### src/rtl/ccta_pipe.sv
`timescale 1ns/1ps
`default_nettype none
// ============================================================================
// Module : ccta_pipe
// Brief  : Two-stage valid/ready select-and-add pipeline (add, alt-add,
//          subtract with borrow, running accumulate). Define CCTA_SAT_EN to
//          make the accumulate op saturate instead of wrap.
// Rev    : 1.0 - initial release
// ============================================================================
module ccta_pipe #(
  parameter int WIDTH = 4
) (
  input  logic             clk,
  input  logic             rst_n,
  input  logic [WIDTH-1:0] A,
  input  logic [WIDTH-1:0] B,
  input  logic [WIDTH-1:0] C,
  input  logic [1:0]       ctrl,
  input  logic             in_valid,
  output logic             in_ready,
  input  logic             acc_clr,
  output logic [WIDTH:0]   q,
  output logic             out_valid,
  input  logic             out_ready
);

  localparam logic [1:0] OP_ADD = 2'b00;
  localparam logic [1:0] OP_ALT = 2'b01;
  localparam logic [1:0] OP_SUB = 2'b10;
  localparam logic [1:0] OP_ACC = 2'b11;

  logic             s1_valid;
  logic [WIDTH-1:0] s1_a;
  logic [WIDTH-1:0] s1_b;
  logic [WIDTH-1:0] s1_c;
  logic [1:0]       s1_ctrl;
  logic [WIDTH:0]   acc;

  logic             s2_free;
  logic             advance;
  logic             accept;
  logic [WIDTH:0]   acc_base;
  logic [WIDTH+1:0] acc_sum;
  logic [WIDTH:0]   acc_next;
  logic [WIDTH:0]   result;

  assign s2_free  = !out_valid || out_ready;
  assign advance  = s1_valid && s2_free;
  assign in_ready = rst_n && (!s1_valid || s2_free);
  assign accept   = in_valid && in_ready;

  always_comb begin
    // A clear on the same edge as an accumulate advance acts before the add.
    acc_base = acc_clr ? '0 : acc;
    acc_sum  = {1'b0, acc_base} + {2'b00, s1_a};
`ifdef CCTA_SAT_EN
    acc_next = acc_sum[WIDTH+1] ? '1 : acc_sum[WIDTH:0];
`else
    acc_next = acc_sum[WIDTH:0];
`endif
    result = '0;
    unique case (s1_ctrl)
      OP_ADD:  result = {1'b0, s1_a} + {1'b0, s1_b};
      OP_ALT:  result = {1'b0, s1_a} + {1'b0, s1_c};
      // The extra MSB of the widened difference is exactly the borrow.
      OP_SUB:  result = {1'b0, s1_a} - {1'b0, s1_b};
      OP_ACC:  result = acc_next;
      default: result = '0;
    endcase
  end

  always_ff @(posedge clk or negedge rst_n) begin
    if (!rst_n) begin
      s1_valid <= 1'b0;
      s1_a     <= '0;
      s1_b     <= '0;
      s1_c     <= '0;
      s1_ctrl  <= 2'b00;
    end else if (accept) begin
      s1_valid <= 1'b1;
      s1_a     <= A;
      s1_b     <= B;
      s1_c     <= C;
      s1_ctrl  <= ctrl;
    end else if (advance) begin
      s1_valid <= 1'b0;
    end
  end

  always_ff @(posedge clk or negedge rst_n) begin
    if (!rst_n) begin
      q         <= '0;
      out_valid <= 1'b0;
    end else if (advance) begin
      q         <= result;
      out_valid <= 1'b1;
    end else if (out_ready) begin
      out_valid <= 1'b0;
    end
  end

  always_ff @(posedge clk or negedge rst_n) begin
    if (!rst_n) begin
      acc <= '0;
    end else if (advance && (s1_ctrl == OP_ACC)) begin
      acc <= acc_next;
    end else if (acc_clr) begin
      acc <= '0;
    end
  end

endmodule
`default_nettype wire

### config.mk
export PLATFORM = asap7
export DESIGN_NAME = ccta_pipe
export DESIGN_NICKNAME = d
export VERILOG_FILES = /design/src/rtl/ccta_pipe.sv
export SDC_FILE = /design/constraint.sdc
export NUM_CORES = 1
export LEC_CHECK = 0
export BUFFER_PORTS_ARGS = -buffer_cell BUFx2_ASAP7_75t_R
export CAP_MARGIN = 20
export CORE_UTILIZATION = 62
export CORNER = WC
export DETAILED_ROUTE_END_ITERATION = 16
export PLACE_DENSITY_LB_ADDON = 0.05
export REMOVE_ABC_BUFFERS = 1
export SETUP_SLACK_MARGIN = 15.0
export SYNTH_ARGS = -nofsm -noshare
export SYNTH_HDL_FRONTEND = slang
export SYNTH_SLANG_ARGS = --single-unit
### constraint.sdc
# times in ps, capacitances in fF
create_clock -name clk -period 1125 [get_ports clk]
set_input_delay 225 -clock clk [delete_from_list [all_inputs] [get_ports clk]]
set_output_delay 225 -clock clk [all_outputs]
set_load 0.5 [all_outputs]
Word-level counts from Yosys, hierarchy flattened
Cells that the tools add are included.

word-level totals
  register bits after elaboration = 26
  latch bits = 0
  bits in writable memories = 0
  ROM bits = 0
  bits of input ports = 19
  output and inout bits = 7
  memories = 0

cells by class
  $add $sub $neg = 4
  $mul = 0
  div/mod/pow operators = 0
  magnitude comparators = 0
  equal/unequal tests = 3
  shift operators = 0
  mux-type cells = 7
  bitwise gates (word level) = 0
  reductions and logical operators = 11

operators by type and width
  operator              count
  $pmux W5 S4           1
  $add A4 B4 Y5         2
  $mux W5               2
  $add A5 B4 Y5         1
  $sub A4 B4 Y5         1
  $eq A2 B2 Y1 const B  2
  $logic_and A1 B1 Y1   4
  $mux W1               4
  $reduce_bool A2 Y1    2
  $eq A2 B1 Y1 const B  1
  $logic_not A1 Y1      2
  $logic_not A2 Y1      1
  $logic_or A1 B1 Y1    2

Depth between registers and ports, before layout
Gate-level depths: netlist (run 1).

  depth in word-level cells = 6
  mapped depth = 12

Worst setup path after synthesis (run 1)
No wires, ideal clock.

  kind = input to register
  start = in acc_clr
  end = reg q[4]
  arrival = 653.9 ps
  required time = 1090.0 ps
  setup slack = 436.1 ps
  stages on the path = 11
  cells stage by stage = BUFx2 > OR2x2 > BUFx2 > FAx1 > INVx1 > FAx1 > FAx1 > XNOR2x2 > AOI22x1 > OA21x2 > AND3x2

on the way
  word-level cells in the longest chain between the ends = 3

ends and longest elaborated chain
  element               line  RTL
  start, declared       21    input logic acc_clr,
  $mux W5               -
  $add A5 B4 Y5         55    acc_sum = {1'b0, acc_base} + {2'b00, s1_a};
  $pmux W5 S4           62    unique case (s1_ctrl)
  end signal, assigned  95    q <= result;
  end, declared         22    output logic [WIDTH:0] q,

Every way passes these cells.
A chain may end at the register's enable or synchronous reset.

Final worst setup path (run 1)
  start = reg s1_ctrl[1]
  end = reg q[3]

on the way
  word-level cells in the longest chain between the ends = 2

ends and longest elaborated chain
  element                                     line  RTL
  start, declared                             36    logic [1:0] s1_ctrl;
  start signal, assigned                      84    s1_ctrl <= ctrl;
  $eq A2 B2 Y1, or another cell as far along  62
  $pmux W5 S4 (*)                             62

Every way passes the cells marked *; elsewhere a longest branch is shown, timed or not.

==> impl_metrics.csv, run 1 <==
group,metric,value,unit
sta,tns,0,ps
sta,rsz0062_at_grt,"false",
yosys,syn_area,24.98,um^2
drt,drc,0,
clock_tree,htree_levels,1,
run,cap_violations,0,
sta,fin_worst_skew,9.421,ps
pwr,total_power,0.07031,mW
drt,wl,390,um
placed_design,gp_congestion,0.4868,
critical_path,r2r_start,"s1_ctrl[1]",
clock_tree,cts_hold_buf,0,
global_route,grt_max_degree,30,
sta,setup_viol,0,
pwr,p_leak,242.4,nW
clock_tree,cts_tree,"done",
critical_path,rr_endpoint,"q[3]",
critical_path,path_max_fanout,11,
yosys,synth_top_cell_by_area,"DFFASRHQNx1",
drt,dr.pass1.iters,2,
clock_tree,cts_buffers,3,
sta,period_share,0.5794,
clock_tree,post_cts_resize_count,0,
yosys,synth_area_leaders,"DFFASRHQNx1 39%, AO21x1 7.7%, NOR2x1 7.4%",
global_route,grt_usage,0.07410,
drt,wl_per_cell,1.466,um
floorplan,core_area,39.23,um^2
pwr,power.internal,0.04441,mW
min_path,hold_path.class,"flop to flop",
layout,layout_common_cells,"29 x BUFx2, 26 x DFFASRHQNx1, 26 x TIEHIx1",
global_route,first_global_vias,1623,
status,outcome,"finished clean",
yosys,yosysUniqueCellTypes,36,
pwr,p_sw,0.02566,mW
yosys,synthCells,178,
floorplan,start_util,0.6366,
sta,fmax,1.534,GHz
clock_tree,cts_post_setup_buffers_inserted,0,
global_route,grt_overflow,0,
layout,final_common_cell,"BUFx2",
sta,finalMaxSlewViolations,0,
floorplan,row_count,23,
critical_path,crit_type,"flop to flop",
yosys,postSynthAreaPerCell,0.1403,um^2
sta,hold_viol_final,0,
clock_tree,clock_latency,76,ps
critical_path,crit_path_end_kind,"flop",
pwr,p_comb_frac,0.470,
critical_path,max_stage_delay,159,ps
placed_design,placed_cell_area,27.92,um^2
floorplan,dieWidth,8.346,um
pwr,p_per_area,2492,nW/um^2
pwr,ir_drop,0.9854,mV
layout,layout.nets,245,
yosys,synth_top_area_frac,0.3946,
floorplan,die-area,69.66,um^2
placed_design,numPortBuffers,25,
pwr,clkPwrFrac,0.126,
critical_path,r2r_cells,9,
critical_path,rrSetupSlack,473,ps
global_route,grt_pass1_wl,660,um
critical_path,path_cells,"INVx1 -> OR4x2 -> OA21x2 -> OA21x2 -> FAx1 -> FAx1 -> XOR2x2 -> XNOR2x2 -> AO221x1",
critical_path,required,1197,ps
yosys,yosysWarnings,1,
critical_path,cp-start-kind,"flop",
critical_path,endpoint,"q[3]",
floorplan,ioPinCount,26,
floorplan,die_h,8.346,um
layout,antenna_cells,0,
yosys,synth_seq_area_share,0.3946,
layout,final_area,28.21,um^2
drt,drt-initial-drc-count,54,
yosys,ys_ff_latch,26,
placed_design,hpwl,310.8,um
clock_tree,clk_path_buf_depth,2,
clock_tree,clk_pin_slew,70,ps
sta,layout_min_cycle_time,651.8,ps
sta,worst_pin_slew,190.6,ps
drt,viasPerCell,6.139,
pwr,seqPwrFrac,0.404,
sta,relSlewSlack,0.4044,
layout,area_growth,12.96,%
clock_tree,root_buffer,"BUFx2",
critical_path,setup.worst_path.start,"s1_ctrl[1]",
critical_path,arrival,724,ps
clock_tree,cts.sinks,26,
drt,postRouteAntennaNets,0,
pwr,p_sw_frac,0.3650,
drt,via_count,1633,
layout,fillers,203,
critical_path,slowest_stage,"DFFASRHQNx1",
layout,layout-drive-gt1-share,0.3136,
metal layers:
layer	wire length, um	share of wire	track usage
M2	132	0.34	0.1473
M3	211	0.54	0.1655
M4	30	0.077	0.02117
M5	16	0.041	0.02605
M6	0	0	0
M7	0	0	0
metrics by stage:
stage | hold WS [ps] | utilization | instances | setup slack [ps]
finish | 85.15 | 0.7191 | 266 | 473.2
global route | 87.82 | 0.7191 | 266 | 451.0
CTS | 85.21 | 0.7191 | 266 | 475.4
detailed placement | 87.74 | 0.7116 | 262 | 429.9
global placement | 84.71 | 0.7116 | 262 | 439.6
floorplan | 82.36 | - | 190 | 496.0
area by class of cell:
class                      instances  area, um^2  share of cell area
multi-input combinational        121       12.89              0.4568
sequential                        26       9.856              0.3494
timing repair buffer              26       1.895             0.06718
tap                               46       1.341             0.04755
tie                               26       1.137             0.04031
inverter                          17      0.8019             0.02842
clock buffer                       3      0.2187            0.007752
clock inverter                     1     0.07290            0.002584
cell usage after synthesis:
cell type / instances
DFFASRHQNx1: 26
AO21x1: 22
NOR2x1: 21
INVx1: 16
OA21x2: 9
NAND2x1: 8
OR2x2: 8
OR3x1: 8
BUFx2: 7
OAI21x1: 6
AND2x2: 5
FAx1: 5
XNOR2x2: 4
AOI21x1: 3
XOR2x2: 3
AND3x1: 2
AO32x1: 2
BUFx6f: 2
BUFx8: 2
OA211x2: 2
OA22x2: 2
AND3x2: 1
AND4x1: 1
AND5x1: 1
AO221x1: 1
AO22x1: 1
AO31x2: 1
AOI22x1: 1
BUFx4f: 1
BUFx5: 1
INVx5: 1
MAJx2: 1
OA33x2: 1
OR4x2: 1
TIEHIx1: 1
XOR2x1: 1
critical path: cells and delay by family (launching register included):
family                   cells  cell delay, ps
AO/OA/AOI/OAI                3             104
XOR/XNOR                     2             115
adder cells (fa/ha/maj)      2             123
buffers and inverters        1              67
flip-flops                   1             159
AND/OR/NAND/NOR              1              78
how the worst min path moves through the flow:
stage / to / startpoint / slack (ps) / cells after the start
after floorplan: out_valid / s1_valid / 82 / 1
after global placement: out_valid / s1_valid / 85 / 1
after detailed placement: out_valid / s1_valid / 88 / 1
after CTS: out_valid / s1_valid / 85 / 1
after global routing: out_valid / s1_valid / 88 / 1
final: out_valid / s1_valid / 85 / 1
flip-flops by register name (all words and copies together) (netlist names):
signal and cells:
s1_a 4, s1_b 4, out_valid 1, q 5, acc 5, s1_ctrl 2
s1_c 4, s1_valid 1
power by group through the flow:
stage / clock [mW] / sequential, mW / combinational [mW]
finish: 0.00886 / 0.0284 / 0.0330
global route: 0.00943 / 0.0289 / 0.0348
CTS: 0.00897 / 0.0285 / 0.0332
detailed placement: 0 / 0.0290 / 0.0331
global placement: 0 / 0.0289 / 0.0325
floorplan: 0 / 0.0282 / 0.0271
logic make-up (layout without fill, tap and decap cells):
logic type                 Yosys count  after routing  share of synthesized area
other                                1             26                   0.001751
and+or+nand+nor                     56             56                     0.1996
DFF                                 26             26                     0.3946
buffers and inverters               30             47                    0.08757
xor gates and xnor gates             8              8                    0.05196
adders and majority gates            6              6                    0.04612
AOI/OAI and AO/OA                   51             51                     0.2183
(Power assumes the default switching activity.)
==> inputs of run 2 (changes only) <==
ABC_AREA = 1   (was not set)
CORE_UTILIZATION = 52   (was 62)
clock period = 580 ps   (was 1125 ps; I/O delays follow)
==> run 2 against run 1 <==
Worst setup slack lost 440 ps. Wire length shrank 1.0%. Global-route usage shrank 0.77 points. Total power grew 87%. Combinational power grew 99%. Critical endpoint is now q[2].
==> impl_metrics.csv, run 2 <==
group,metric,value,unit
clock_tree,post_cts_resize_count,0,
clock_tree,clk_path_buf_depth,2,
sta,period_share,0.9401,
yosys,syn_area,25.01,um^2
clock_tree,cts.sinks,26,
yosys,async_flop_share,1.000,
floorplan,core_area,46.29,um^2
critical_path,r2r_cells,10,
yosys,postSynthAreaPerCell,0.1352,um^2
critical_path,critical_path.most_common_cell,"FAx1",
clock_tree,cts_buffers,3,
drt,wl,386,um
critical_path,r2r_start,"s1_ctrl[0]",
critical_path,cp-start-kind,"flop",
clock_tree,clk_pin_slew,62,ps
floorplan,ioPinCount,26,
critical_path,crit_path_end_kind,"flop",
layout,layout_common_cells,"34 x BUFx2, 28 x INVx1, 27 x NOR2x1",
clock_tree,cts_post_setup_buffers_inserted,0,
global_route,grt_pass1_wl,679,um
yosys,synth_top_cell_by_area,"DFFASRHQNx1",
drt,drc,0,
clock_tree,htree_levels,1,
pwr,ir_drop,1.230,mV
yosys,synth_area_leaders,"DFFASRHQNx1 39%, NOR2x1 9.4%, AO21x1 8.4%",
sta,layout_min_cycle_time,545.2,ps
critical_path,path_max_fanout,3,
yosys,synth_xor_area_frac,0.02624,
critical_path,critPathTopFamily,"adder cells",
drt,wl_per_cell,1.345,um
critical_path,required,635,ps
yosys,synthFlopType,"DFFASRHQNx1",
pwr,p_leak,250.6,nW
critical_path,rrSetupSlack,35,ps
min_path,min_to,"s1_ctrl[1]",
sta,fin_worst_skew,7.647,ps
yosys,synth_comb_area_leader,"compound AO/OA/AOI/OAI gates",
min_path,hold_depth,2,
layout,area_growth,17.02,%
sta,finalMaxSlewViolations,0,
drt,via_count,1592,
drt,postRouteAntennaNets,0,
status,outcome,"finished clean",
placed_design,hpwl,323.2,um
placed_design,gp_congestion,0.5721,
sta,tns,0,ps
global_route,grt_usage,0.06643,
yosys,synthCells,185,
yosys,yosysUniqueCellTypes,30,
yosys,synth_common_cells,"28 x INVx1, 27 x NOR2x1, 26 x DFFASRHQNx1",
critical_path,crit_type,"flop to flop",
layout,top_regs,"acc (5), q (5)",
sta,relSlewSlack,0.3882,
drt,drt-initial-drc-count,18,
layout,fillers,265,
pwr,total_power,0.1312,mW
floorplan,die_h,8.934,um
layout,antenna_cells,0,
sta,setup_viol,0,
yosys,synth_top_area_frac,0.3942,
critical_path,arrival,600,ps
critical_path,path_buf_inv,4,
sta,worst_pin_slew,195.8,ps
clock_tree,root_buffer,"BUFx2",
global_route,grt_max_degree,30,
run,cap_violations,0,
drt,viasPerCell,5.547,
critical_path,path_cells,"BUFx6f -> BUFx3 -> INVx2 -> NOR2x1 -> AO221x1 -> FAx1 -> FAx1 -> INVx1 -> AO22x1 -> AO21x1",
critical_path,max_stage_delay,130,ps
critical_path,rr_endpoint,"q[2]",
clock_tree,cts_tree,"done",
floorplan,dieWidth,8.934,um
yosys,synth_simple_gate_area_frac,0.2087,
floorplan,row_count,25,
placed_design,numPortBuffers,25,
drt,dr.pass1.iters,4,
global_route,first_global_vias,1638,
yosys,synth_most_common_cell,"INVx1",
layout,layout.nets,263,
min_path,hold_path.class,"input pin to flop",
sta,rsz0062_at_grt,"false",
yosys,synth_seq_area_share,0.3942,
sta,hold_viol_final,0,
yosys,synth_compound_area_frac,0.2163,
layout,final_common_cell,"BUFx2",
sta,fmax,1.834,GHz
global_route,grt_overflow,0,
yosys,yosysWarnings,1,
critical_path,slowest_stage,"DFFASRHQNx1",
min_path,worstHoldStart,"ctrl[1]",
yosys,synth_fa_ha_area_frac,0.04082,
clock_tree,clock_latency,73,ps
floorplan,die-area,79.82,um^2
clock_tree,cts_hold_buf,0,
layout,layout-drive-gt1-share,0.2743,
yosys,ys_ff_latch,26,
floorplan,start_util,0.5402,
pwr,p_per_area,4485,nW/um^2
==> run 2: cell types whose count changed in the layout (fill, tap and decap cells not counted), moves of 6 or more <==
cell / delta
NAND2x1: -7
AOI21x1: +7
OR3x1: -7
NOR2x1: +6
OA21x2: -6
INVx1: +12
==> run 2: kinds of logic after synthesis <==
kind of cell | count (synthesis)
and+or+nand+nor | 53
AOI/OAI and AO/OA | 52
buffers and inverters | 44
DFF | 26
adders and majority gates | 5
xor gates and xnor gates | 4
other | 1
==> run 2: layout make-up <==
cell class	count	area (um^2)	area share
clock buffer	3	0.2187	0.007474
tie	26	1.137	0.03886
timing repair buffer	34	2.639	0.09018
sequential	26	9.856	0.3368
tap	50	1.458	0.04983
multi-input combinational	114	12.31	0.4205
inverter	34	1.648	0.05630
==> run 2: stage by stage <==
stage	area, um^2	cells	hold WS, ps	util	setup slack, ps
global route	29.26	287	52.47	0.6321	15.04
finish	29.26	287	60.93	0.6321	34.77
detailed placement	28.74	281	102.4	0.6208	18.21
CTS	28.96	284	58.63	0.6255	28.74
global placement	28.74	281	103.0	0.6208	27.91
floorplan	24.95	200	87.75	-	37.55
==> run 2: worst max path at each step <==
stage,startpoint,cells past startpoint,to
finish,s1_ctrl[0],10,q[2]
global route,s1_ctrl[0],10,q[2]
CTS,s1_ctrl[0],10,q[2]
detailed placement,acc_clr,10,q[4]
global placement,acc_clr,10,q[4]
floorplan,s1_ctrl[1],11,q[2]
==> run 2: metal layers <==
metal  track usage  routed length [um]  up-vias
M1               -                   -      644
M2          0.1288                 133      866
M3          0.1469                 211       60
M4         0.02099                  24       22
M5         0.02582                  17        0
M6               0                   0        0
M7               0                   0        -
==> run 2: power breakdown <==
part           switching [mW]  total [mW]  internal [mW]  leakage, nW
clock                  0.0112      0.0155        0.00421         2.83
combinational          0.0343      0.0656         0.0311          190
sequential            0.00652      0.0502         0.0436         58.2
==> inputs of run 3 (changes only) <==
==> constraint.sdc (replaced) <==
# times in ps, capacitances in fF
create_clock -name clk -period 580 [get_ports clk]
set_input_delay 58 -clock clk [delete_from_list [all_inputs] [get_ports clk]]
set_output_delay 58 -clock clk [all_outputs]
set_load 0.5 [all_outputs]
==> run 3 against run 2 <==
Final cell count up 5.6%. Die area is the same. Combinational power grew 3.2%. Via count increased by 4.9%. Total power up 3.2%. Non-clock buffer count grew 15. Hold slack got worse by 48 ps. Sequential share of layout area fell by 1.2 points. Critical path depth up 1. Global-route usage rose by 0.38 points. Critical endpoint unchanged. Largest power group unchanged.
==> impl_metrics.csv, run 3 (same netlist as run 2, synthesis figures left out) <==
group,metric,value,unit
status,outcome,"finished clean",
floorplan,die-area,79.82,um^2
sta,worst_pin_slew,196.3,ps
clock_tree,clk_pin_slew,71,ps
pwr,seqPwrFrac,0.368,
floorplan,row_count,25,
global_route,gr-usage-m4,0.01941,
pwr,p_leak,264.3,nW
drt,via_count,1670,
layout,antenna_cells,0,
critical_path,path_buf_inv,3,
layout,top_regs,"acc (5), q (5)",
min_path,hold_path.class,"input pin to flop",
drt,wl,420,um
floorplan,die_h,8.934,um
global_route,grt_use_m3,0.1700,
drt,drt-initial-drc-count,10,
global_route,grt_usage,0.07019,
critical_path,required,633,ps
sta,period_share,0.9344,
pwr,p_per_area,4464,nW/um^2
layout,layout.nets,278,
critical_path,slowest_stage,"DFFASRHQNx1",
layout,area_growth,21.34,%
critical_path,crit_path_end_kind,"flop",
drt,viasPerCell,5.512,
global_route,use_m2,0.1265,
drt,postRouteAntennaNets,0,
clock_tree,clock_latency,76,ps
floorplan,start_util,0.5402,
clock_tree,cts_buffers,3,
layout,layout-drive-gt1-share,0.3202,
critical_path,setup.worst_path.start,"s1_ctrl[1]",
sta,layout_min_cycle_time,541.9,ps
critical_path,critPathTopFamily,"adder cells",
pwr,clkPwrFrac,0.132,
global_route,first_global_vias,1726,
critical_path,path_cells,"INVx5 -> NOR2x2 -> INVx4 -> NAND2x1 -> OA21x2 -> AND2x4 -> FAx1 -> FAx1 -> INVx1 -> AO22x1 -> AO21x1",
pwr,total_power,0.1354,mW
sta,rsz0062_at_grt,"false",
sta,fmax,1.845,GHz
placed_design,hpwl,337.5,um
placed_design,gp_congestion,0.5254,
pwr,ir_drop,1.311,mV
floorplan,ioPinCount,26,
global_route,top_usage_layer,"M3",
drt,dr.pass1.iters,2,
floorplan,dieWidth,8.934,um
clock_tree,clk_path_buf_depth,2,
critical_path,cp-start-kind,"flop",
pwr,p_comb_frac,0.499,
sta,hold_viol_final,0,
clock_tree,htree_levels,1,
critical_path,max_stage_delay,133,ps
layout,layout.cells.non_filler,303,
sta,finalMaxSlewViolations,0,
clock_tree,cts.sinks,26,
run,cap_violations,0,
global_route,grt_pass1_wl,714,um
pwr,power.internal,0.08034,mW
pwr,p_sw,0.05485,mW
global_route,grt_overflow,0,
drt,drc,0,
floorplan,core_area,46.29,um^2
sta,tns,0,ps
clock_tree,root_buffer,"BUFx2",
critical_path,critical_path.most_common_cell,"FAx1",
critical_path,r2r_start,"s1_ctrl[1]",
layout,layout_common_cells,"51 x BUFx2, 28 x INVx1, 27 x NOR2x1",
layout,final_common_cell,"BUFx2",
sta,relSlewSlack,0.3865,
placed_design,dp.cells,280,
clock_tree,cts_tree,"done",
sta,fin_worst_skew,8.192,ps
global_route,grt_max_degree,30,
critical_path,crit_type,"flop to flop",
min_path,worstHoldStart,"out_ready",
placed_design,numPortBuffers,25,
critical_path,path_max_fanout,4,
sta,setup_viol,0,
drt,wl_per_cell,1.386,um
pwr,p_sw_frac,0.4049,
critical_path,arrival,595,ps
==> run 3: power groups by stage <==
stage	clock network [mW]	registers, mW	logic, mW
detailed placement	0	0.0519	0.0643
floorplan	0	0.0521	0.0503
global placement	0	0.0518	0.0629
finish	0.0179	0.0499	0.0677
global route	0.0190	0.0503	0.0716
CTS	0.0181	0.0500	0.0672
==> run 3: through the flow <==
| step | hold WS (ps) | area [um^2] | worst slack (ps) | utilization |
|---|---|---|---|---|
| 3_3_place_gp | 94.16 | 28.59 | 40.79 | 0.6176 |
| 2_1_floorplan | 29.75 | 24.95 | 37.55 | - |
| 6_report | 12.77 | 30.34 | 38.07 | 0.6554 |
| 5_1_grt | 8.367 | 30.34 | 15.16 | 0.6554 |
| 4_1_cts | 10.22 | 30.14 | 32.68 | 0.6510 |
| 3_5_place_dp | 94.58 | 28.59 | 20.10 | 0.6176 |
==> run 3: path summary, 6_finish.rpt <==
kind / depth (start not counted) / to / slack, ps
min in group asynchronous: 2 / q[2] / 27
min reg2reg: 2 / q[1] / 100
max: 11 / q[2] / 38
max reg2reg: 11 / q[2] / 38
max in group asynchronous: 2 / s1_b[0] / 508
min: 3 / out_valid / 13
==> run 3: tightest hold or removal path, delay by kind of cell <==
kind                   cells  cell delay [ps]
buffers and inverters      2               33
AO/OA/AOI/OAI              1               32
==> run 3: area by class of cell <==
cell class                 instances  area [um^2]
fill                             263        15.95
sequential                        26        9.856
clock buffer                       3       0.2187
clock inverter                     1      0.07290
timing repair buffer              49        3.587
inverter                          34        1.648
tap                               50        1.458
tie                               26        1.137
multi-input combinational        114        12.36
==> run 3: routing by layer <==
metal	vias up	wire length [um]
M7	-	0
M6	0	0
M5	0	17
M4	16	25
M3	58	239
M2	921	138
M1	675	-
==> run 3: what timing repair did <==
action,4_1_cts,5_1_grt
endpoints found under the hold margin,14,0
pin swaps,0,2
setup buffers,3,2
setup endpoints to repair,1,1
gates resized for setup,0,1
hold buffers,14,0
